==> src/rtl/clock_enable_gen_if.sv <==
// Control/status bundle between a clock-enable generator and its controller.
// The master drives mode and run controls; the slave returns the CE stream and debug status.
interface clock_enable_gen_if #(
  parameter int unsigned DIV_W   = 16,
  parameter int unsigned BURST_W = 16,
  parameter int unsigned CNT_W   = 32
);
  logic [1:0]         Mode;
  logic [DIV_W-1:0]   Divisor;
  logic               Go;
  logic [BURST_W-1:0] BurstLen;
  logic               Brk;
  logic               CE;
  logic               Busy;
  logic               Done;
  logic               BrkHit;
  logic [BURST_W-1:0] Remaining;
  logic [CNT_W-1:0]   CycleCount;

  modport master (
    output Mode, Divisor, Go, BurstLen, Brk,
    input  CE, Busy, Done, BrkHit, Remaining, CycleCount
  );

  modport slave (
    input  Mode, Divisor, Go, BurstLen, Brk,
    output CE, Busy, Done, BrkHit, Remaining, CycleCount
  );
endinterface

==> src/rtl/clock_enable_gen.sv <==
// Programmable clock-enable pulse generator: halt, free-run, N-pulse burst and single-step,
// with breakpoint stop and a wrapping CE pulse counter.
module clock_enable_gen #(
  parameter int unsigned DIV_W   = 16,
  parameter int unsigned BURST_W = 16,
  parameter int unsigned CNT_W   = 32
) (
  input  logic              CLK,
  input  logic              RST,
  clock_enable_gen_if.slave bus
);

  localparam logic [1:0] ST_IDLE  = 2'd0;
  localparam logic [1:0] ST_RUN   = 2'd1;
  localparam logic [1:0] ST_BURST = 2'd2;

  localparam logic [1:0] MODE_HALT  = 2'b00;
  localparam logic [1:0] MODE_RUN   = 2'b01;
  localparam logic [1:0] MODE_BURST = 2'b10;
  localparam logic [1:0] MODE_STEP  = 2'b11;

  logic [1:0]         state_q,     state_d;
  logic [DIV_W-1:0]   div_cnt_q,   div_cnt_d;
  logic               ce_q,        ce_d;
  logic               busy_q,      busy_d;
  logic               done_q,      done_d;
  logic               brk_hit_q,   brk_hit_d;
  logic [BURST_W-1:0] remaining_q, remaining_d;
  logic [CNT_W-1:0]   cycle_q,     cycle_d;

  // Next-state and registered-output computation
  always_comb begin
    state_d     = state_q;
    div_cnt_d   = div_cnt_q;
    ce_d        = 1'b0;
    done_d      = 1'b0;
    brk_hit_d   = brk_hit_q;
    remaining_d = remaining_q;
    cycle_d     = cycle_q;

    if (state_q == ST_RUN || state_q == ST_BURST) begin
      if (bus.Mode == MODE_HALT) begin
        state_d = ST_IDLE;
      end else if (bus.Brk) begin
        // Breakpoint wins over a pending fire: the CE for this edge is swallowed
        state_d   = ST_IDLE;
        brk_hit_d = 1'b1;
      end else if (state_q == ST_RUN && bus.Mode != MODE_RUN) begin
        state_d = ST_IDLE;
      end else if (div_cnt_q >= bus.Divisor) begin
        div_cnt_d = '0;
        ce_d      = 1'b1;
        cycle_d   = cycle_q + CNT_W'(1);
        if (state_q == ST_BURST && remaining_q != '0) begin
          remaining_d = remaining_q - BURST_W'(1);
          if (remaining_q == BURST_W'(1)) begin
            state_d = ST_IDLE;
            done_d  = 1'b1;
          end
        end
      end else begin
        div_cnt_d = div_cnt_q + DIV_W'(1);
      end
    end else if (!bus.Brk) begin
      if (bus.Mode == MODE_RUN) begin
        state_d   = ST_RUN;
        div_cnt_d = '0;
      end else if (bus.Go && bus.Mode == MODE_BURST && bus.BurstLen != '0) begin
        state_d     = ST_BURST;
        div_cnt_d   = '0;
        remaining_d = bus.BurstLen;
        brk_hit_d   = 1'b0;
      end else if (bus.Go && bus.Mode == MODE_STEP) begin
        state_d     = ST_BURST;
        div_cnt_d   = '0;
        remaining_d = BURST_W'(1);
        brk_hit_d   = 1'b0;
      end
    end

    busy_d = (state_d != ST_IDLE);
  end

  always_ff @(posedge CLK) begin
    if (RST) begin
      state_q     <= ST_IDLE;
      div_cnt_q   <= '0;
      ce_q        <= 1'b0;
      busy_q      <= 1'b0;
      done_q      <= 1'b0;
      brk_hit_q   <= 1'b0;
      remaining_q <= '0;
      cycle_q     <= '0;
    end else begin
      state_q     <= state_d;
      div_cnt_q   <= div_cnt_d;
      ce_q        <= ce_d;
      busy_q      <= busy_d;
      done_q      <= done_d;
      brk_hit_q   <= brk_hit_d;
      remaining_q <= remaining_d;
      cycle_q     <= cycle_d;
    end
  end

  assign bus.CE         = ce_q;
  assign bus.Busy       = busy_q;
  assign bus.Done       = done_q;
  assign bus.BrkHit     = brk_hit_q;
  assign bus.Remaining  = remaining_q;
  assign bus.CycleCount = cycle_q;

endmodule
==> src/flat_wrapper.sv <==
// flat-port wrapper written by rule: the top's interface ports become plain ports
module clock_enable_gen_flat 
#(
  parameter int unsigned DIV_W   = 16,
  parameter int unsigned BURST_W = 16,
  parameter int unsigned CNT_W   = 32
)
  (CLK, RST, bus_Mode, bus_Divisor, bus_Go, bus_BurstLen, bus_Brk, bus_CE, bus_Busy, bus_Done, bus_BrkHit, bus_Remaining, bus_CycleCount);
  clock_enable_gen_if #(.DIV_W(DIV_W), .BURST_W(BURST_W), .CNT_W(CNT_W)) bus_i ();
  input  logic CLK;
  input  logic RST;
  input wire logic [$bits(bus_i.Mode)-1:0] bus_Mode;
  input wire logic [$bits(bus_i.Divisor)-1:0] bus_Divisor;
  input wire logic [$bits(bus_i.Go)-1:0] bus_Go;
  input wire logic [$bits(bus_i.BurstLen)-1:0] bus_BurstLen;
  input wire logic [$bits(bus_i.Brk)-1:0] bus_Brk;
  output wire logic [$bits(bus_i.CE)-1:0] bus_CE;
  output wire logic [$bits(bus_i.Busy)-1:0] bus_Busy;
  output wire logic [$bits(bus_i.Done)-1:0] bus_Done;
  output wire logic [$bits(bus_i.BrkHit)-1:0] bus_BrkHit;
  output wire logic [$bits(bus_i.Remaining)-1:0] bus_Remaining;
  output wire logic [$bits(bus_i.CycleCount)-1:0] bus_CycleCount;
  assign bus_i.Mode = bus_Mode;
  assign bus_i.Divisor = bus_Divisor;
  assign bus_i.Go = bus_Go;
  assign bus_i.BurstLen = bus_BurstLen;
  assign bus_i.Brk = bus_Brk;
  assign bus_CE = bus_i.CE;
  assign bus_Busy = bus_i.Busy;
  assign bus_Done = bus_i.Done;
  assign bus_BrkHit = bus_i.BrkHit;
  assign bus_Remaining = bus_i.Remaining;
  assign bus_CycleCount = bus_i.CycleCount;
  clock_enable_gen #(.DIV_W(DIV_W), .BURST_W(BURST_W), .CNT_W(CNT_W)) u_core (.CLK(CLK), .RST(RST), .bus(bus_i));
endmodule
==> config.mk <==
export PLATFORM = ihp-sg13g2
export DESIGN_NAME = clock_enable_gen_flat
export DESIGN_NICKNAME = d
export VERILOG_FILES = /design/src/rtl/clock_enable_gen_if.sv /design/src/rtl/clock_enable_gen.sv /design/src/flat_wrapper.sv
export SDC_FILE = /design/constraint.sdc
export NUM_CORES = 1
export LEC_CHECK = 0
export ABC_CLOCK_PERIOD_IN_PS = 3000
export BUFFER_PORTS_ARGS = -buffer_cell sg13g2_buf_4
export CAP_MARGIN = 20
export CORE_MARGIN = 25
export CORE_UTILIZATION = 54
export CTS_BUF_LIST = sg13g2_buf_8
export DETAILED_ROUTE_END_ITERATION = 8
export PLACE_DENSITY = 0.8
export SYNTH_ARGS = -nofsm -noshare
export SYNTH_HDL_FRONTEND = slang
export SYNTH_SLANG_ARGS = --single-unit
==> constraint.sdc <==
create_clock -name CLK -period 3 [get_ports CLK]
set_input_delay 0.15 -clock CLK [delete_from_list [all_inputs] [get_ports CLK]]
set_output_delay 0.15 -clock CLK [all_outputs]
set_load 0.05 [all_outputs]
==> ihp-sg13g2_excerpts/config.mk <==
# From ihp-sg13g2/config.mk (excerpt)
# The design's config.mk overrides what is set with ?=.
export DONT_USE_CELLS += \
sg13g2_lgcp_1 \
sg13g2_sighold \
sg13g2_slgcp_1 \
sg13g2_dfrbp_2
export IO_PLACER_V ?= Metal2
export IO_PLACER_H ?= Metal3
export MIN_ROUTING_LAYER    ?= Metal2
export MAX_ROUTING_LAYER    ?= Metal5
==> ihp-sg13g2_excerpts/tech.lef <==
# From ihp-sg13g2/lef/sg13g2_tech.lef (excerpt)
LAYER Metal1
  TYPE ROUTING ;
  DIRECTION HORIZONTAL ;
  PITCH 0.42 ;
  WIDTH 0.16 ;
END Metal1
LAYER Metal2
  TYPE ROUTING ;
  DIRECTION VERTICAL ;
  PITCH 0.48 ;
  WIDTH 0.20 ;
END Metal2
LAYER Metal3
  TYPE ROUTING ;
  DIRECTION HORIZONTAL ;
  PITCH 0.42 ;
  WIDTH 0.20 ;
END Metal3
LAYER Metal4
  TYPE ROUTING ;
  DIRECTION VERTICAL ;
  PITCH 0.48 ;
  WIDTH 0.20 ;
END Metal4
LAYER Metal5
  TYPE ROUTING ;
  DIRECTION HORIZONTAL ;
  PITCH 0.42 ;
  WIDTH 0.20 ;
END Metal5
# From ihp-sg13g2/lef/sg13g2_stdcell.lef (excerpt)
SITE CoreSite
  CLASS CORE ;
  SIZE 0.48 BY 3.78 ;
END CoreSite
==> ihp-sg13g2_excerpts/setRC.tcl <==
# From ihp-sg13g2/setRC.tcl (excerpt)
# kohm/um and pF/um, for estimates until the routed wires are extracted.
set_layer_rc -layer Metal2 -resistance 2.53519E-03 -capacitance 1.69121E-04
set_layer_rc -layer Metal3 -resistance 1.54329E-03 -capacitance 1.82832E-04
set_layer_rc -layer Metal4 -resistance 6.31424E-04 -capacitance 1.66454E-04
set_layer_rc -layer Metal5 -resistance 6.84051E-04 -capacitance 8.57431E-05
set_wire_rc -signal -resistance 2.07259E-03 -capacitance 1.73072E-04
set_wire_rc -clock -resistance 2.48603E-03 -capacitance 1.44812E-04
==> ihp-sg13g2_excerpts/cells.lib <==
/* Excerpt of the cell library that the flow read, with its values unchanged. Cells: for some kinds
   of gate, the type with the most instances after synthesis of run 1. It also covers part of the
   worst setup path after layout of run 1. Some of that path's arcs have their delay table, with
   only the index points near the path's slews and loads. Of an arc's conditions, only those that
   set its delay on the path are kept. Everything else is left out. */
/* ihp-sg13g2/lib/sg13g2_stdcell_typ_1p20V_25C.lib */
library (sg13g2_stdcell_typ_1p20V_25C) {
  delay_model : table_lookup;
  capacitive_load_unit (1,pf);
  leakage_power_unit : "1pW";
  time_unit : "1ns";
  voltage_unit : "1V";
  nom_temperature : 25;
  nom_voltage : 1.2;
  operating_conditions (sg13g2_stdcell_typ_1p20V_25C) {
    process : 1;
    temperature : 25;
    voltage : 1.2;
  }
  lu_table_template (TIMING_DELAY_7x7ds1) {
    variable_1 : input_net_transition;
    variable_2 : total_output_net_capacitance;
  }
  cell (sg13g2_a21oi_1) {
    area : 9.072;
    cell_leakage_power : 114.477;
    pin (Y) {
      direction : "output";
      function : "!((A1*A2)+B1)";
      max_capacitance : 0.3;
    }
    pin (A1) {
      direction : "input";
      capacitance : 0.00301392;
    }
    pin (A2) {
      direction : "input";
      capacitance : 0.00304949;
    }
    pin (B1) {
      direction : "input";
      capacitance : 0.00287829;
    }
  }
  cell (sg13g2_a22oi_1) {
    area : 10.8486;
    pin (Y) {
      direction : "output";
      function : "!((A1*A2)+(B1*B2))";
      max_capacitance : 0.3;
      timing () {
        related_pin : "A1";
        timing_sense : negative_unate;
        timing_type : combinational;
        when : "(A2 * B1)";
        cell_fall (TIMING_DELAY_7x7ds1) {
          index_1 ("0.0966, 0.174");
          index_2 ("0.001, 0.0234");
          values ( \
            "0.0760862, 0.181709", \
            "0.0964667, 0.219119" \
          );
        }
      }
    }
    pin (A1) {
      direction : "input";
      capacitance : 0.00310361;
    }
    pin (A2) {
      direction : "input";
      capacitance : 0.00309569;
    }
    pin (B1) {
      direction : "input";
      capacitance : 0.00303787;
    }
    pin (B2) {
      direction : "input";
      capacitance : 0.00301539;
    }
  }
  cell (sg13g2_buf_1) {
    area : 7.2576;
    cell_leakage_power : 110.317;
    pin (X) {
      direction : "output";
      function : "A";
      max_capacitance : 0.3;
      timing () {
        related_pin : "A";
        timing_sense : positive_unate;
        timing_type : combinational;
        cell_fall (TIMING_DELAY_7x7ds1) {
          index_1 ("0.0186, 0.0966, 0.174, 0.3294");
          index_2 ("0.0234, 0.039, 0.0648, 0.108");
          values ( \
            "0.107891, 0.142774, 0.200168, 0.296146", \
            "0.142136, 0.177085, 0.234525, 0.330515", \
            "0.163464, 0.198522, 0.256115, 0.352066", \
            "0.194589, 0.229552, 0.287209, 0.383192" \
          );
        }
      }
    }
    pin (A) {
      direction : "input";
      capacitance : 0.00226339;
    }
  }
  cell (sg13g2_dfrbpq_1) {
    area : 48.9888;
    cell_leakage_power : 510.516;
    pin (Q) {
      direction : "output";
      function : "IQ";
      max_capacitance : 0.3;
    }
    pin (CLK) {
      direction : "input";
      capacitance : 0.00276968;
    }
    pin (D) {
      direction : "input";
      capacitance : 0.00141962;
    }
    pin (RESET_B) {
      direction : "input";
      capacitance : 0.00508666;
    }
    ff (IQ,IQN) {
      clear : "RESET_B'";
      clocked_on : "CLK";
      next_state : "D";
    }
  }
  cell (sg13g2_mux2_1) {
    area : 18.144;
    cell_leakage_power : 246.339;
    pin (X) {
      direction : "output";
      function : "(!S*A0)+(S*A1)";
      max_capacitance : 0.3;
      timing () {
        related_pin : "S";
        timing_sense : negative_unate;
        timing_type : combinational;
        when : "(A0 * !A1)";
        cell_fall (TIMING_DELAY_7x7ds1) {
          index_1 ("0.174, 0.3294");
          index_2 ("0.001, 0.0234");
          values ( \
            "0.193266, 0.259153", \
            "0.223782, 0.289763" \
          );
        }
      }
    }
    pin (A0) {
      direction : "input";
      capacitance : 0.00278055;
    }
    pin (A1) {
      direction : "input";
      capacitance : 0.00288461;
    }
    pin (S) {
      direction : "input";
      capacitance : 0.00505031;
    }
  }
  cell (sg13g2_nor2_1) {
    area : 7.2576;
    cell_leakage_power : 82.9235;
    pin (Y) {
      direction : "output";
      function : "!(A+B)";
      max_capacitance : 0.3;
    }
    pin (A) {
      direction : "input";
      capacitance : 0.00304068;
    }
    pin (B) {
      direction : "input";
      capacitance : 0.00291906;
    }
  }
  cell (sg13g2_nor2b_2) {
    area : 12.7008;
    pin (Y) {
      direction : "output";
      function : "!(A+!B_N)";
      max_capacitance : 0.6;
      timing () {
        related_pin : "B_N";
        timing_sense : positive_unate;
        timing_type : combinational;
        cell_rise (TIMING_DELAY_7x7ds1) {
          index_1 ("0.0966, 0.174, 0.3294");
          index_2 ("0.001, 0.0468, 0.078");
          values ( \
            "0.116584, 0.252127, 0.34221", \
            "0.14183, 0.278166, 0.368214", \
            "0.178896, 0.316831, 0.406917" \
          );
        }
      }
    }
    pin (A) {
      direction : "input";
      capacitance : 0.00567165;
    }
    pin (B_N) {
      direction : "input";
      capacitance : 0.00268047;
    }
  }
  cell (sg13g2_or4_1) {
    area : 14.5152;
    pin (X) {
      direction : "output";
      function : "(A+B+C+D)";
      max_capacitance : 0.3;
      timing () {
        related_pin : "B";
        timing_sense : positive_unate;
        timing_type : combinational;
        cell_fall (TIMING_DELAY_7x7ds1) {
          index_1 ("0.174, 0.3294");
          index_2 ("0.001, 0.0234, 0.039");
          values ( \
            "0.227657, 0.315357, 0.35701", \
            "0.258387, 0.349032, 0.391333" \
          );
        }
      }
    }
    pin (A) {
      direction : "input";
      capacitance : 0.00258785;
    }
    pin (B) {
      direction : "input";
      capacitance : 0.00249715;
    }
    pin (C) {
      direction : "input";
      capacitance : 0.00246439;
    }
    pin (D) {
      direction : "input";
      capacitance : 0.00238229;
    }
  }
}
## After elaboration in Yosys (flattened, before gate mapping)

Index checks and enable logic that the tools add are counted.

- Bits in latches: 0
- Memories: 0
- Output and inout port bits: 52
- Bits in read-only memories: 0
- Memory bits (writable): 0
- Bits of input ports: 38
- Flip-flop bits (word level): 70
- Logic and storage cells: 91

- Add/sub/neg operators: 3
- $mul: 0
- Eq/ne operators: 15
- Shift operators: 0
- Reductions and logical operators: 19
- Div/mod/pow operators: 0
- Bitwise gates (word level): 6
- Mux-type cells: 39
- $lt $le $gt $ge: 1

Operators by type and width:

| kind | count |
|---|---|
| $mux W16 | 19 |
| $add A32 B1 Y32 const B | 1 |
| $reduce_bool A16 Y1 | 2 |
| $mux W2 | 11 |
| $add A16 B1 Y16 const B | 1 |
| $eq A16 B1 Y1 const B | 1 |
| $ge A16 B16 Y1 | 1 |
| $sub A16 B1 Y16 const B | 1 |
| $reduce_and A5 Y1 | 3 |
| $ne A2 B2 Y1 const B | 5 |
| $mux W1 | 9 |
| $ne A2 B1 Y1 const B | 4 |
| $reduce_and A8 Y1 | 1 |
| $reduce_or A7 Y1 | 1 |
| $eq A2 B2 Y1 const B | 3 |
| $not A1 Y1 | 6 |
| $reduce_bool A3 Y1 | 2 |
| $logic_and A1 B1 Y1 | 5 |
| $reduce_or A5 Y1 | 1 |
| $eq A2 B1 Y1 const B | 2 |
| $reduce_bool A4 Y1 | 1 |
| $logic_not A2 Y1 | 1 |
| $reduce_bool A2 Y1 | 1 |
| $logic_or A1 B1 Y1 | 1 |

## Depth between registers and ports, before layout

Gate-level depths: netlist of run 1.

- Depth after elaboration: 9
- Depth in mapped cells: 12
- Mapped depth without buffers: 7

## Worst setup path before layout of run 1

OpenSTA, ideal clock, no wires.

- Kind: register to register
- Start point: register u_core.cycle_q[10], in the netlist u_core.bus.CycleCount[10]
- End point: register u_core.cycle_q[31], in the netlist u_core.bus.CycleCount[31]
- Arrival time: 1.601 ns
- Slack: 1.277 ns
- Setup time: 0.122 ns
- Data required time: 2.878 ns
- Path buffers: 1
- Clock period less this slack: 1.723 ns
- Stages on the path, launching flop included: 9
- Path through: dfrbpq_1 -> nand4_1 -> nor2_2 -> nand4_1 -> or2_1 -> or4_1 -> buf_8 -> nor4_2 -> mux2_1

- Word-level cells in the longest chain between the ends: 1

RTL lines:

| item | line | source |
|---|---|---|
| start: declaration | clock_enable_gen.sv:29 | `logic [CNT_W-1:0] cycle_q, cycle_d;` |
| start signal: assignment | clock_enable_gen.sv:102 | `cycle_q <= cycle_d;` |
| $add A32 B1 Y32 | clock_enable_gen.sv:53 | `cycle_d = cycle_q + CNT_W'(1);` |

No other way between the ends.
A chain may end at the register's enable or synchronous reset.

## Worst setup path in the final report of run 1

- Start point: register u_core.state_q[1]
- End point: register u_core.cycle_q[30], in the netlist u_core.bus.CycleCount[30]

- Word-level cells in the longest chain between the ends: 4
- Elaborated cells between the ends (all ways): 6
- Those cells by class: eq/ne: 2; bitwise: 1; reduce/logical: 3

RTL lines:

| item | line | source |
|---|---|---|
| start: declaration | clock_enable_gen.sv:22 | `logic [1:0] state_q, state_d;` |
| start signal: assignment | clock_enable_gen.sv:95 | `state_q <= state_d;` |
| $eq A2 B1 Y1 | clock_enable_gen.sv:41, clock_enable_gen.sv:48 |  |
| $logic_and A1 B1 Y1 | clock_enable_gen.sv:48 | `end else if (state_q == ST_RUN && bus.Mode != MODE_RUN) begin` |
| $not A1 Y1 (no line) | -- |  |
| $reduce_and A5 Y1 (no line) (*) | -- |  |

Every way passes the cells marked *; elsewhere a longest branch is shown, timed or not.

## Use of the excerpt's cells after synthesis of run 1

Instances and area:

| cell | count | total area (µm²) |
|---|---|---|
| dfrbpq_1 | 70 | 3429.2 |
| nor2_1 | 63 | 457.2 |
| a21oi_1 | 46 | 417.3 |
| buf_1 | 36 | 261.3 |
| mux2_1 | 33 | 598.8 |
| a22oi_1 | 16 | 173.6 |
| or4_1 | 6 | 87.1 |
| nor2b_2 | 1 | 12.7 |
| types not in the excerpt (27) | 336 | 3458.2 |
| total | 607 | 8895.4 |

## Cell delays on the worst setup path of the routed design of run 1

Loads are pin plus wire capacitance. Wire resistance can move a delay away from a plain table lookup.

- Kind: register to register
- Clock arrival at the launching flip-flop: 0.2185 ns

Arcs:

| cell | pins | transitions | wire delay to the input (ns) | input transition (ns) | output load (pF) | cell delay (ns) | arrival at the output (ns) |
|---|---|---|---|---|---|---|---|
| dfrbpq_1 | CLK to Q | rise to rise | 0.0000 | 0.0283 | 0.0318 | 0.2495 | 0.4680 |
| nor2b_2 | B_N to Y | rise to rise | 0.0002 | 0.1343 | 0.0271 | 0.2063 | 0.6745 |
| a22oi_1 | A1 to Y | rise to fall | 0.0002 | 0.1312 | 0.0073 | 0.1169 | 0.7916 |
| nor2_2 | B to Y | fall to rise | 0.0001 | 0.0855 | 0.0325 | 0.1551 | 0.9468 |
| nand4_1 | C to Y | rise to fall | 0.0007 | 0.1507 | 0.0244 | 0.3127 | 1.2601 |
| or4_1 | B to X | fall to fall | 0.0003 | 0.2919 | 0.0219 | 0.3345 | 1.5950 |
| buf_1 | A to X | fall to fall | 0.0002 | 0.1102 | 0.0443 | 0.1925 | 1.7878 |
| nor4_1 | B to Y | fall to rise | 0.0001 | 0.1420 | 0.0081 | 0.2320 | 2.0199 |
| mux2_1 | S to X | rise to fall | 0.0001 | 0.1945 | 0.0023 | 0.2012 | 2.2212 |

- Arrival time: 2.2213 ns
- Data required time: 3.1064 ns
- Slack: 0.8852 ns

==> impl_results.md, run 1 <==
* Run status: finished with violations
* Failing checks: fanout limit
* Post-synthesis area per instance at about 15 sq um
* Clock transition at path regs at 30 ps
* Max-fanout violation count at 1
* Cell area power density at slightly below 200 nW/um^2
* Crit path max fanout at 8
* Antenna-violating nets left at 0
* Metal2 wire length at 10.0 mm
* Layout Nets at 806
* GRT Metal4 Usage at 0.0861%
* Final hold violation count at 0
* CP endpoint kind: register
* DR WL/cell at ~24 um
* RD Place Congestion at around 0.53
* Worst skew pair latency at 220 ps
* WP buf/inv at 1
* # H-tree levels at 4
* Post-synthesis sequential area ratio at between 30% and 40%
* Slew Limit Fails at 0
* Count of cell types in the netlist at 35
* Cell taking the most area after synthesis: dfrbpq_1
* Wire length of the first global-routing pass at 29.4 mm
* Metal3 GRT Util at 11.7%
* Worst path required time at 3110 ps
* Vias in the first global route at approximately 4500
* CTS Buffer Depth at 2
* Die area at around 32000 sq um
* Commonest cells post-synth: dfrbpq_1, nor2_1, a21oi_1
* Layout fillers at 798
* Post-synthesis cell count at 607
* Highest Clock Rate at 0.473 GHz
* Final WS setup at 885 ps
* RSZ-0062 raised after global routing: false
* Total Routing Usage GR at between 8 and 9%
* Post-CTS Setup Bufs at 0
* Critical setup path kind: reg2reg
* Metal4 routed WL at about 720 um
* Hold-fix buffers, CTS at 0
* Leading post-synthesis cells by cell area: dfrbpq_1, mux2_1, nor2_1
* Critical-path cell list: nor2b_2, a22oi_1, nor2_2, nand4_1, or4_1, buf_1, nor4_1, mux2_1
* CP top delay family: simple AND/OR/NAND/NOR gates
* Crit share post-route at 70.5%
* Num CTS Buffers at 17
* Lkg Pwr at 376 nW
* Placeable core area at between 15000 and 20000 sq um
* Max cap viols at 0
* Drt first pass iters at 4
* Via Count at 4693
* Register bit total from synthesis at 70
* Tmin final at 2110 ps
* Dpl hpwl at 14.8 mm
* Largest net degree at the start of global routing at 17
* Buffers on Ports at 89
* Layout area overhead at 22.4%
* Share of layout cells above drive strength 1 at 15.7%
* Peak VDD IR at 0.00816 V
* Hold crit path type: in2reg
* Top Usage Layer GRT: Metal2
* N_taps at 0
* Startpoint Class: register
* Final setup TNS at 0 ps
* Remaining DRCs at 0
* Post-CTS resize count at 0
* Initial Utilization at 55.9%
* Area share of the largest cell type after synthesis at 38.6%
* Final-report setup violation count at 0
* Root Buffer: buf_8
* Total gr overflow at 0
* DRT iter0 DRCs at 379
* CTS tree: built
* Most frequent cell after synthesis: dfrbpq_1
* Metal2 GRT Util at 21.4%
* # diodes at 0
* Crit path DAT at 2220 ps
* Ys Warns at 1
* Die Ht at 178 um
* WL final at 18.5 mm
* Critical path's slowest cell: or4_1
* Cell row count at 33
* CTS Sinks at 70
* Die Width at around 180 um
* Ports at 90
* Slew HR at 82.1%
* Slew @ Worst Pin at ~450 ps
* Final clock skew at 4.38 ps
* Setup WS pre-CTS at just over 900 ps
* Critical Path Max Stage Delay at 330 ps
* Initial antenna violation count at 0
* WL Metal3 at 7.76 mm
* Detailed-route vias per instance at approximately 6
* Ys flop type: dfrbpq_1
* Area of the mapped netlist at 8900 sq um
## metrics by stage
| stage | area, sq um | hold WS [ps] | std cells | total power, mW | utilization, % |
|---|---|---|---|---|---|
| floorplan | 9400 | 269 | 676 | 1.42 | - |
| global placement | 10400 | 280 | 749 | 1.47 | 65.5 |
| detailed placement | 10400 | 289 | 749 | 1.48 | 65.5 |
| CTS | 10900 | 120 | 776 | 2.16 | 68.3 |
| global route | 10900 | 131 | 776 | 2.23 | 68.3 |
| finish | 10900 | 134 | 776 | 2.15 | 68.3 |
## cells by family (layout without fill, tap and decap cells)
kind of cell / after synthesis / count (layout) / share of synthesized area [%]
AOI/OAI and AO/OA: 98 / 98 / 11.3
DFF: 70 / 70 / 38.6
buffers and inverters: 85 / 185 / 7.98
and+or+nand+nor: 304 / 304 / 32.8
xor gates and xnor gates: 16 / 16 / 2.61
other: 1 / 70 / 0.0816
muxes: 33 / 33 / 6.73
## worst paths after layout
check	to	startpoint	cells after the start	slack, ps
worst min-delay path	u_core.bus.BrkHit$_SDFFE_PP0P_	bus_Brk	3	130
worst min register to register	u_core.div_cnt_q[15]$_SDFFE_PP0P_	u_core.div_cnt_q[15]$_SDFFE_PP0P_	2	300
worst max-delay path	u_core.bus.CycleCount[30]$_SDFFE_PP0P_	u_core.state_q[1]$_SDFF_PP0_	8	890
worst max register to register	u_core.bus.CycleCount[30]$_SDFFE_PP0P_	u_core.state_q[1]$_SDFF_PP0_	8	890
## state kept, by name (all words and copies together), names as in the netlist
signal and count:
u_core.bus.BrkHit 1, u_core.bus.Busy 1, u_core.bus.CE 1, u_core.bus.CycleCount 32, u_core.bus.Done 1, u_core.bus.Remaining 16
u_core.div_cnt_q 16, u_core.state_q 2
## worst reg2reg max path: cells and delay by family, from the launching register on
family / cells / stage delay [ps]
flip-flops: 1 / 250
AND/OR/NAND/NOR: 5 / 1240
buffers and inverters: 1 / 190
AO/OA/AOI/OAI: 1 / 120
multiplexers: 1 / 200
## metal layers
metal | part of all wire (%) | vias to the layer above
Metal5 | 0.22 | -
Metal4 | 3.9 | 11
Metal3 | 42 | 151
Metal2 | 54 | 2096
Metal1 | - | 2435
## placed cells by master, fill, tap and decap left out, drive strengths merged, types with 21 or more instances in the layout
| cell | count |
|---|---|
| nor2 | 65 |
| tiehi | 70 |
| nor2b | 42 |
| inv | 38 |
| mux2 | 33 |
| dfrbpq | 70 |
| a21oi | 47 |
| nand2 | 21 |
| nor4 | 40 |
| nand2b | 29 |
| buf | 147 |
| nor3 | 33 |
## layout make-up
cell class	instances	area (sq um)	share of cell area, %
flip-flops and latches	70	3430	31.5
clock buffers	17	401	3.68
repair buffers	130	1590	14.6
clock inverters	10	54.4	0.500
inverters	28	152	1.40
tie cells	70	508	4.67
multi-input cells	451	4750	43.6
## power by group
group / switching (mW) / internal, mW / total [mW]
combinational: 0.112 / 0.0753 / 0.187
clock: 0.258 / 0.421 / 0.680
sequential: 0.00720 / 1.27 / 1.28
total: 0.377 / 1.77 / 2.15
Power figures use the tool's default switching activity.
==> inputs of run 2 (changes only) <==
--- a/config.mk
+++ b/config.mk
@@ -5,7 +5,7 @@
 export SDC_FILE = /design/constraint.sdc
 export NUM_CORES = 1
 export LEC_CHECK = 0
-export ABC_CLOCK_PERIOD_IN_PS = 3000
+export ABC_CLOCK_PERIOD_IN_PS = 2100
 export BUFFER_PORTS_ARGS = -buffer_cell sg13g2_buf_4
 export CAP_MARGIN = 20
 export CORE_MARGIN = 25
==> constraint.sdc (replaced) <==
create_clock -name CLK -period 2.1 [get_ports CLK]
set_input_delay 0.105 -clock CLK [delete_from_list [all_inputs] [get_ports CLK]]
set_output_delay 0.105 -clock CLK [all_outputs]
set_load 0.05 [all_outputs]
==> impl_results.md, run 2 (same netlist as run 1, synthesis figures left out) <==
* Run status: finished with violations
* Failing checks: fanout limit
* Root Buffer: buf_8
* Layout Nets at 815 (+1.1%)
* Commonest non-fill, non-tap cells in the layout: buf_4, dfrbpq_1, tiehi
* Total power at 3.09 mW (+44%)
* WL final at 18.9 mm (+1.8%)
* Final instance area at 11000 sq um (+0.85%)
* Slew HR at 83.9% (+1.7 points)
* CP most frequent cell: buf_1
* Initial Utilization at 55.9% (unchanged)
* Critical setup path kind: reg2reg
* Clock transition at path regs at 30 ps (about the same)
* Max reg flops at 32 (unchanged)
* Final hold violation count at 0 (unchanged)
* Initial antenna violation count at 0 (unchanged)
* Slew @ Worst Pin at 404 ps (-43.8 ps)
* Commonest non-fill, non-tap cell in the layout: buf_4
* WL Metal3 at 7.79 mm (+0.43%)
* Max-fanout violation count at 1 (unchanged)
* Hold path startpoint: bus_Brk
* CTS Buffer Depth at 2 (unchanged)
* Critical Path Max Stage Delay at 300 ps (-30 ps)
* Worst hold slack at 140 ps (+6.03 ps)
* Total Routing Usage GR at 8.33% (+0.32 points)
* Reg2reg start: u_core.state_q[1]$_SDFF_PP0_
* RD Place Congestion at 0.522 (-1.8%)
* Crit share post-route at 92.5% (+22 points)
* Via Count at 4707 (+0.30%)
* Placement-stage cell area at 10500 sq um (+0.66%)
* Final clock skew at 8.06 ps (+3.69 ps)
* RSZ-0062 raised after global routing: false
* Largest net degree at the start of global routing at 17 (unchanged)
* Lkg Pwr at 377 nW (+0.27%)
* Origin of the worst setup path: u_core.state_q[1]$_SDFF_PP0_
* Vias in the first global route at 4664 (+2.6%)
* Crit path max fanout at 8 (unchanged)
* Metal2 wire length at 10.4 mm (+4.1%)
* Final setup TNS at 0 ps (unchanged)
* CTS Sinks at 70 (unchanged)
* CP endpoint kind: register
* Cell row count at 33 (unchanged)
* Remaining DRCs at 0 (unchanged)
* Peak VDD IR at 0.00380 V (-53%)
* Die Width at 178 um (unchanged)
* CTS tree: built
* Total gr overflow at 0 (unchanged)
* Worst path required time at 2210 ps (-900 ps)
* Hold crit path type: in2reg
* Startpoint Class: register
* Post-CTS Setup Bufs at 0 (unchanged)
* Worst skew pair latency at 230 ps (about the same)
* Crit path DAT at 2050 ps (-170 ps)
* Post-Place Cells at 755 (+0.80%)
* Critical-path cell list: nor2b_2, a22oi_1, nor2_2, nand4_1, buf_1, or4_1, buf_1, nor3_1, mux2_1
* Hold-fix buffers, CTS at 0 (unchanged)
* Detailed-route vias per instance at 6.00 (-0.85%)
* Num CTS Buffers at 17 (unchanged)
* Buffers on Ports at 89 (unchanged)
* DR WL/cell at 24.0 um (+0.68%)
* Metal4 routed WL at 657 um (-8.1%)
* Highest Clock Rate at 0.515 GHz (+8.9%)
* Final-report setup violation count at 0 (unchanged)
* CP top delay family: simple AND/OR/NAND/NOR gates
* Antenna-violating nets left at 0 (unchanged)
* Layout area overhead at 23.4%
* Cell area power density at 282 nW/um^2 (+43%)
* Dpl hpwl at 15.2 mm (+2.8%)
* Max cap viols at 0 (unchanged)
* # diodes at 0 (unchanged)
* DRT iter0 DRCs at 389 (+2.6%)
* Share of layout cells above drive strength 1 at 16.1% (+0.33 points)
* # H-tree levels at 4 (unchanged)
* Wire length of the first global-routing pass at 30.5 mm (+3.7%)
* Post-CTS resize count at 0 (unchanged)
* WP buf/inv at 2 (+1)
* Ports at 90 (unchanged)
* Tmin final at 1940 ps (-172 ps)
* Die Ht at 178 um (unchanged)
* Die area at 31800 sq um (unchanged)
* Drt first pass iters at 5 (+1)
* Placeable core area at 15900 sq um (unchanged)
* Critical path's slowest cell: or4_1
* Slew Limit Fails at 0 (unchanged)
* N_taps at 0 (unchanged)
* Fin cells at 785 (+1.2%)
[run 2: tightest hold or removal path, stage by stage]
cell	delay (ps)
buf_4	80
or4_1	90
o21ai_1	60
[run 2: worst paths after layout]
kind                            depth (start not counted)  slack (ps)                                      to
worst max-delay path                                    9         160  u_core.bus.CycleCount[23]$_SDFFE_PP0P_
worst min-delay path                                    3         140            u_core.state_q[1]$_SDFF_PP0_
worst max register to register                          9         160  u_core.bus.CycleCount[23]$_SDFFE_PP0P_
worst min register to register                          2         310       u_core.div_cnt_q[15]$_SDFFE_PP0P_
[run 2: cell type report]
cell class              instances  area (sq um)
clock buffers                  17           401
flip-flops and latches         70          3430
multi-input cells             451          4750
fillers                       767          4950
clock inverters                10          54.4
repair buffers                139          1680
inverters                      28           152
tie cells                      70           508
[run 2: stage by stage]
| stage | utilization, % | setup WS, ps |
|---|---|---|
| floorplan | - | 377 |
| global placement | 65.9 | 186 |
| detailed placement | 65.9 | 144 |
| CTS | 68.8 | 140 |
| global route | 68.9 | 8.30 |
| finish | 68.9 | 157 |
[run 2: where the power goes]
group | total (mW) | switching (mW) | internal (mW)
clock network | 0.990 | 0.388 | 0.602
registers | 1.83 | 0.0101 | 1.82
logic | 0.271 | 0.161 | 0.111
[run 2: layer usage]
metal	track usage [%]	up-vias	share of wire, %
Metal4	0	0	3.5
Metal3	12.0	149	41
Metal2	22.5	2093	55
Metal1	-	2465	-
Metal5	0	-	0
==> inputs of run 3 (changes only) <==
--- a/config.mk
+++ b/config.mk
@@ -5,7 +5,7 @@
 export SDC_FILE = /design/constraint.sdc
 export NUM_CORES = 1
 export LEC_CHECK = 0
-export ABC_CLOCK_PERIOD_IN_PS = 2100
+export ABC_CLOCK_PERIOD_IN_PS = 2510
 export BUFFER_PORTS_ARGS = -buffer_cell sg13g2_buf_4
 export CAP_MARGIN = 20
 export CORE_MARGIN = 25
==> constraint.sdc (replaced) <==
create_clock -name CLK -period 2.51 [get_ports CLK]
set_input_delay 0.1255 -clock CLK [delete_from_list [all_inputs] [get_ports CLK]]
set_output_delay 0.1255 -clock CLK [all_outputs]
set_load 0.05 [all_outputs]
==> impl_results.md, run 3 (same netlist as run 1, synthesis figures left out) <==
* WP buf/inv at 1 (-1)
* Via Count at 4660 (-1.0%)
* Placeable core area at 15900 sq um (unchanged)
* RD Place Congestion at 0.533 (+2.1%)
* Failing checks: fanout limit
* CTS Buffer Depth at 2 (unchanged)
* Worst hold path endpoint: u_core.bus.CycleCount[22]$_SDFFE_PP0P_
* Final clock skew at 4.15 ps (-3.91 ps)
* Slew HR at 83.3% (-0.60 points)
* Vias in the first global route at 4633 (-0.66%)
* Clk network pwr share at 31.9% (about the same)
* Cell area power density at 236 nW/um^2 (-16%)
* Peak VDD IR at 0.00667 V (+76%)
* Total Routing Usage GR at 7.98% (-0.34 points)
* Dpl hpwl at 14.9 mm (-1.9%)
* N_taps at 0 (unchanged)
* Layout fillers at 796 (+3.8%)
* Slew @ Worst Pin at 419 ps (+15.0 ps)
* CTS tree: built
* Tmin final at 2030 ps (+87.8 ps)
* DR WL/cell at 23.9 um (-0.61%)
* Initial Utilization at 55.9% (unchanged)
* Total gr overflow at 0 (unchanged)
* Buffers on Ports at 89 (unchanged)
* Highest Clock Rate at 0.492 GHz (-4.3%)
* Largest net degree at the start of global routing at 17 (unchanged)
* Worst path required time at 2620 ps (+410 ps)
* Critical path's slowest cell: nand3b_1
* Max reg flops at 32 (unchanged)
* Remaining DRCs at 0 (unchanged)
* Crit path max fanout at 8 (unchanged)
* Startpoint Class: register
* Die Width at 178 um (unchanged)
* Num CTS Buffers at 17 (unchanged)
* Total power at 2.58 mW (-17%)
* Run status: finished with violations
* Layout Nets at 809 (-0.74%)
* WL Metal3 at 7.89 mm (+1.3%)
* Detailed-route vias per instance at 5.98 (-0.24%)
* Final WS setup at 480 ps (+322 ps)
* Hold-fix buffers, CTS at 0 (unchanged)
* Die Ht at 178 um (unchanged)
* CTS Sinks at 70 (unchanged)
* # diodes at 0 (unchanged)
* Crit path DAT at 2140 ps (+90 ps)
* Max cap viols at 0 (unchanged)
* Metal4 routed WL at 657 um (unchanged)
* Reg2reg start: u_core.state_q[1]$_SDFF_PP0_
* CP top delay family: simple AND/OR/NAND/NOR gates
* Worst hold slack at 64.6 ps (-75.3 ps)
* Crit share post-route at 80.9% (-12 points)
* Reg2reg setup slack at 480 ps (+320 ps)
* Final-report setup violation count at 0 (unchanged)
* Lkg Pwr at 375 nW (-0.61%)
* Internal at 2.12 mW (-16%)
* Critical Path Max Stage Delay at 380 ps (+80 ps)
* Critical-path cell list: nor2b_2, a22oi_1, nor2_2, nand4_1, nand3b_1, buf_1, nor4_2, mux2_1
* DRT iter0 DRCs at 316 (-19%)
* Ports at 90 (unchanged)
* RSZ-0062 raised after global routing: false
* CP endpoint kind: register
* Critical R2R Capture: u_core.bus.CycleCount[19]$_SDFFE_PP0P_
* Initial antenna violation count at 0 (unchanged)
* Die area at 31800 sq um (unchanged)
* Post-CTS Setup Bufs at 0 (unchanged)
* Highest Signal Layer: Metal4
* Drt first pass iters at 5 (unchanged)
* Post-CTS resize count at 0 (unchanged)
* Post-Place Cells at 752 (-0.40%)
* Layout area overhead at 22.6%
* Clock transition at path regs at 30 ps (about the same)
* Root Buffer: buf_8
* Max-fanout violation count at 1 (unchanged)
* R2R cell count at 8 (-1)
* Setup WS pre-CTS at 510 ps (+365 ps)
* Final setup TNS at 0 ps (unchanged)
* Share of layout cells above drive strength 1 at 15.7% (-0.39 points)
* Seq pwr share at 59.4% (+0.2 points)
* Hold Path Depth at 2 (-1)
* Storage cell area at 3430 sq um (unchanged)
* Hold path startpoint: RST
* Hold crit path type: in2reg
* Wire length of the first global-routing pass at 29.3 mm (-4.0%)
* Slew Limit Fails at 0 (unchanged)
* Worst skew pair latency at 220 ps (about the same)
* Metal2 wire length at 10.1 mm (-3.4%)
* Commonest non-fill, non-tap cell in the layout: buf_4
* WL final at 18.6 mm (-1.4%)
* Antenna-violating nets left at 0 (unchanged)
* Cell row count at 33 (unchanged)
* Switch share at 17.8% (-0.20 points)
* Final hold violation count at 0 (unchanged)
* Fin cells at 779 (-0.76%)
* Switching power at 0.460 mW (-18%)
* Combinational Power Share at 8.7% (about the same)
* Multi-input gate area at 4750 sq um (unchanged)
* Commonest non-fill, non-tap cells in the layout: buf_4, dfrbpq_1, tiehi
* Critical setup path kind: reg2reg
* # H-tree levels at 4 (unchanged)
## run 3: cell count changes in the layout (fill, tap and decap cells not counted)
cell   change
buf_1      -2
buf_2      -2
buf_4      -1
buf_8      -1
## run 3: through the flow
| step | cell area [sq um] | util [%] |
|---|---|---|
| 2_1_floorplan | 9400 | - |
| 3_3_place_gp | 10500 | 65.6 |
| 3_5_place_dp | 10500 | 65.6 |
| 4_1_cts | 10900 | 68.5 |
| 5_1_grt | 10900 | 68.5 |
| 6_report | 10900 | 68.5 |
## run 3: final cells by class
cell class / instances / share of cell area [%]
Timing Repair Buffer: 133 / 14.8
Sequential cell: 70 / 31.4
Clock inverter: 10 / 0.499
Multi-Input combinational cell: 451 / 43.6
Tie cell: 70 / 4.66
Inverter: 28 / 1.40
Clock buffer: 17 / 3.68
## run 3: routing by layer
metal | track usage (%) | vias to the layer above
Metal5 | 0 | -
Metal4 | 0.0717 | 0
Metal3 | 11.8 | 120
Metal2 | 21.1 | 2098
Metal1 | - | 2442
## run 3: worst max path at each step
stage | from | to | slack (ps) | cells past startpoint
after floorplan | u_core.bus.CycleCount[10]$_SDFFE_PP0P_ | u_core.bus.CycleCount[31]$_SDFFE_PP0P_ | 790 | 8
after global placement | u_core.state_q[1]$_SDFF_PP0_ | u_core.bus.CycleCount[14]$_SDFFE_PP0P_ | 600 | 8
after detailed placement | u_core.state_q[1]$_SDFF_PP0_ | u_core.bus.CycleCount[19]$_SDFFE_PP0P_ | 510 | 8
after CTS | u_core.state_q[1]$_SDFF_PP0_ | u_core.bus.CycleCount[19]$_SDFFE_PP0P_ | 500 | 8
after global routing | u_core.state_q[1]$_SDFF_PP0_ | u_core.bus.CycleCount[19]$_SDFFE_PP0P_ | 340 | 8
final | u_core.state_q[1]$_SDFF_PP0_ | u_core.bus.CycleCount[19]$_SDFFE_PP0P_ | 480 | 8
## run 3: power groups by stage
| stage | logic [mW] | clock network (mW) | registers (mW) |
|---|---|---|---|
| floorplan | 0.144 | 0 | 1.56 |
| global placement | 0.214 | 0 | 1.55 |
| detailed placement | 0.219 | 0 | 1.55 |
| CTS | 0.220 | 0.838 | 1.53 |
| global route | 0.247 | 0.886 | 1.53 |
| finish | 0.224 | 0.822 | 1.53 |
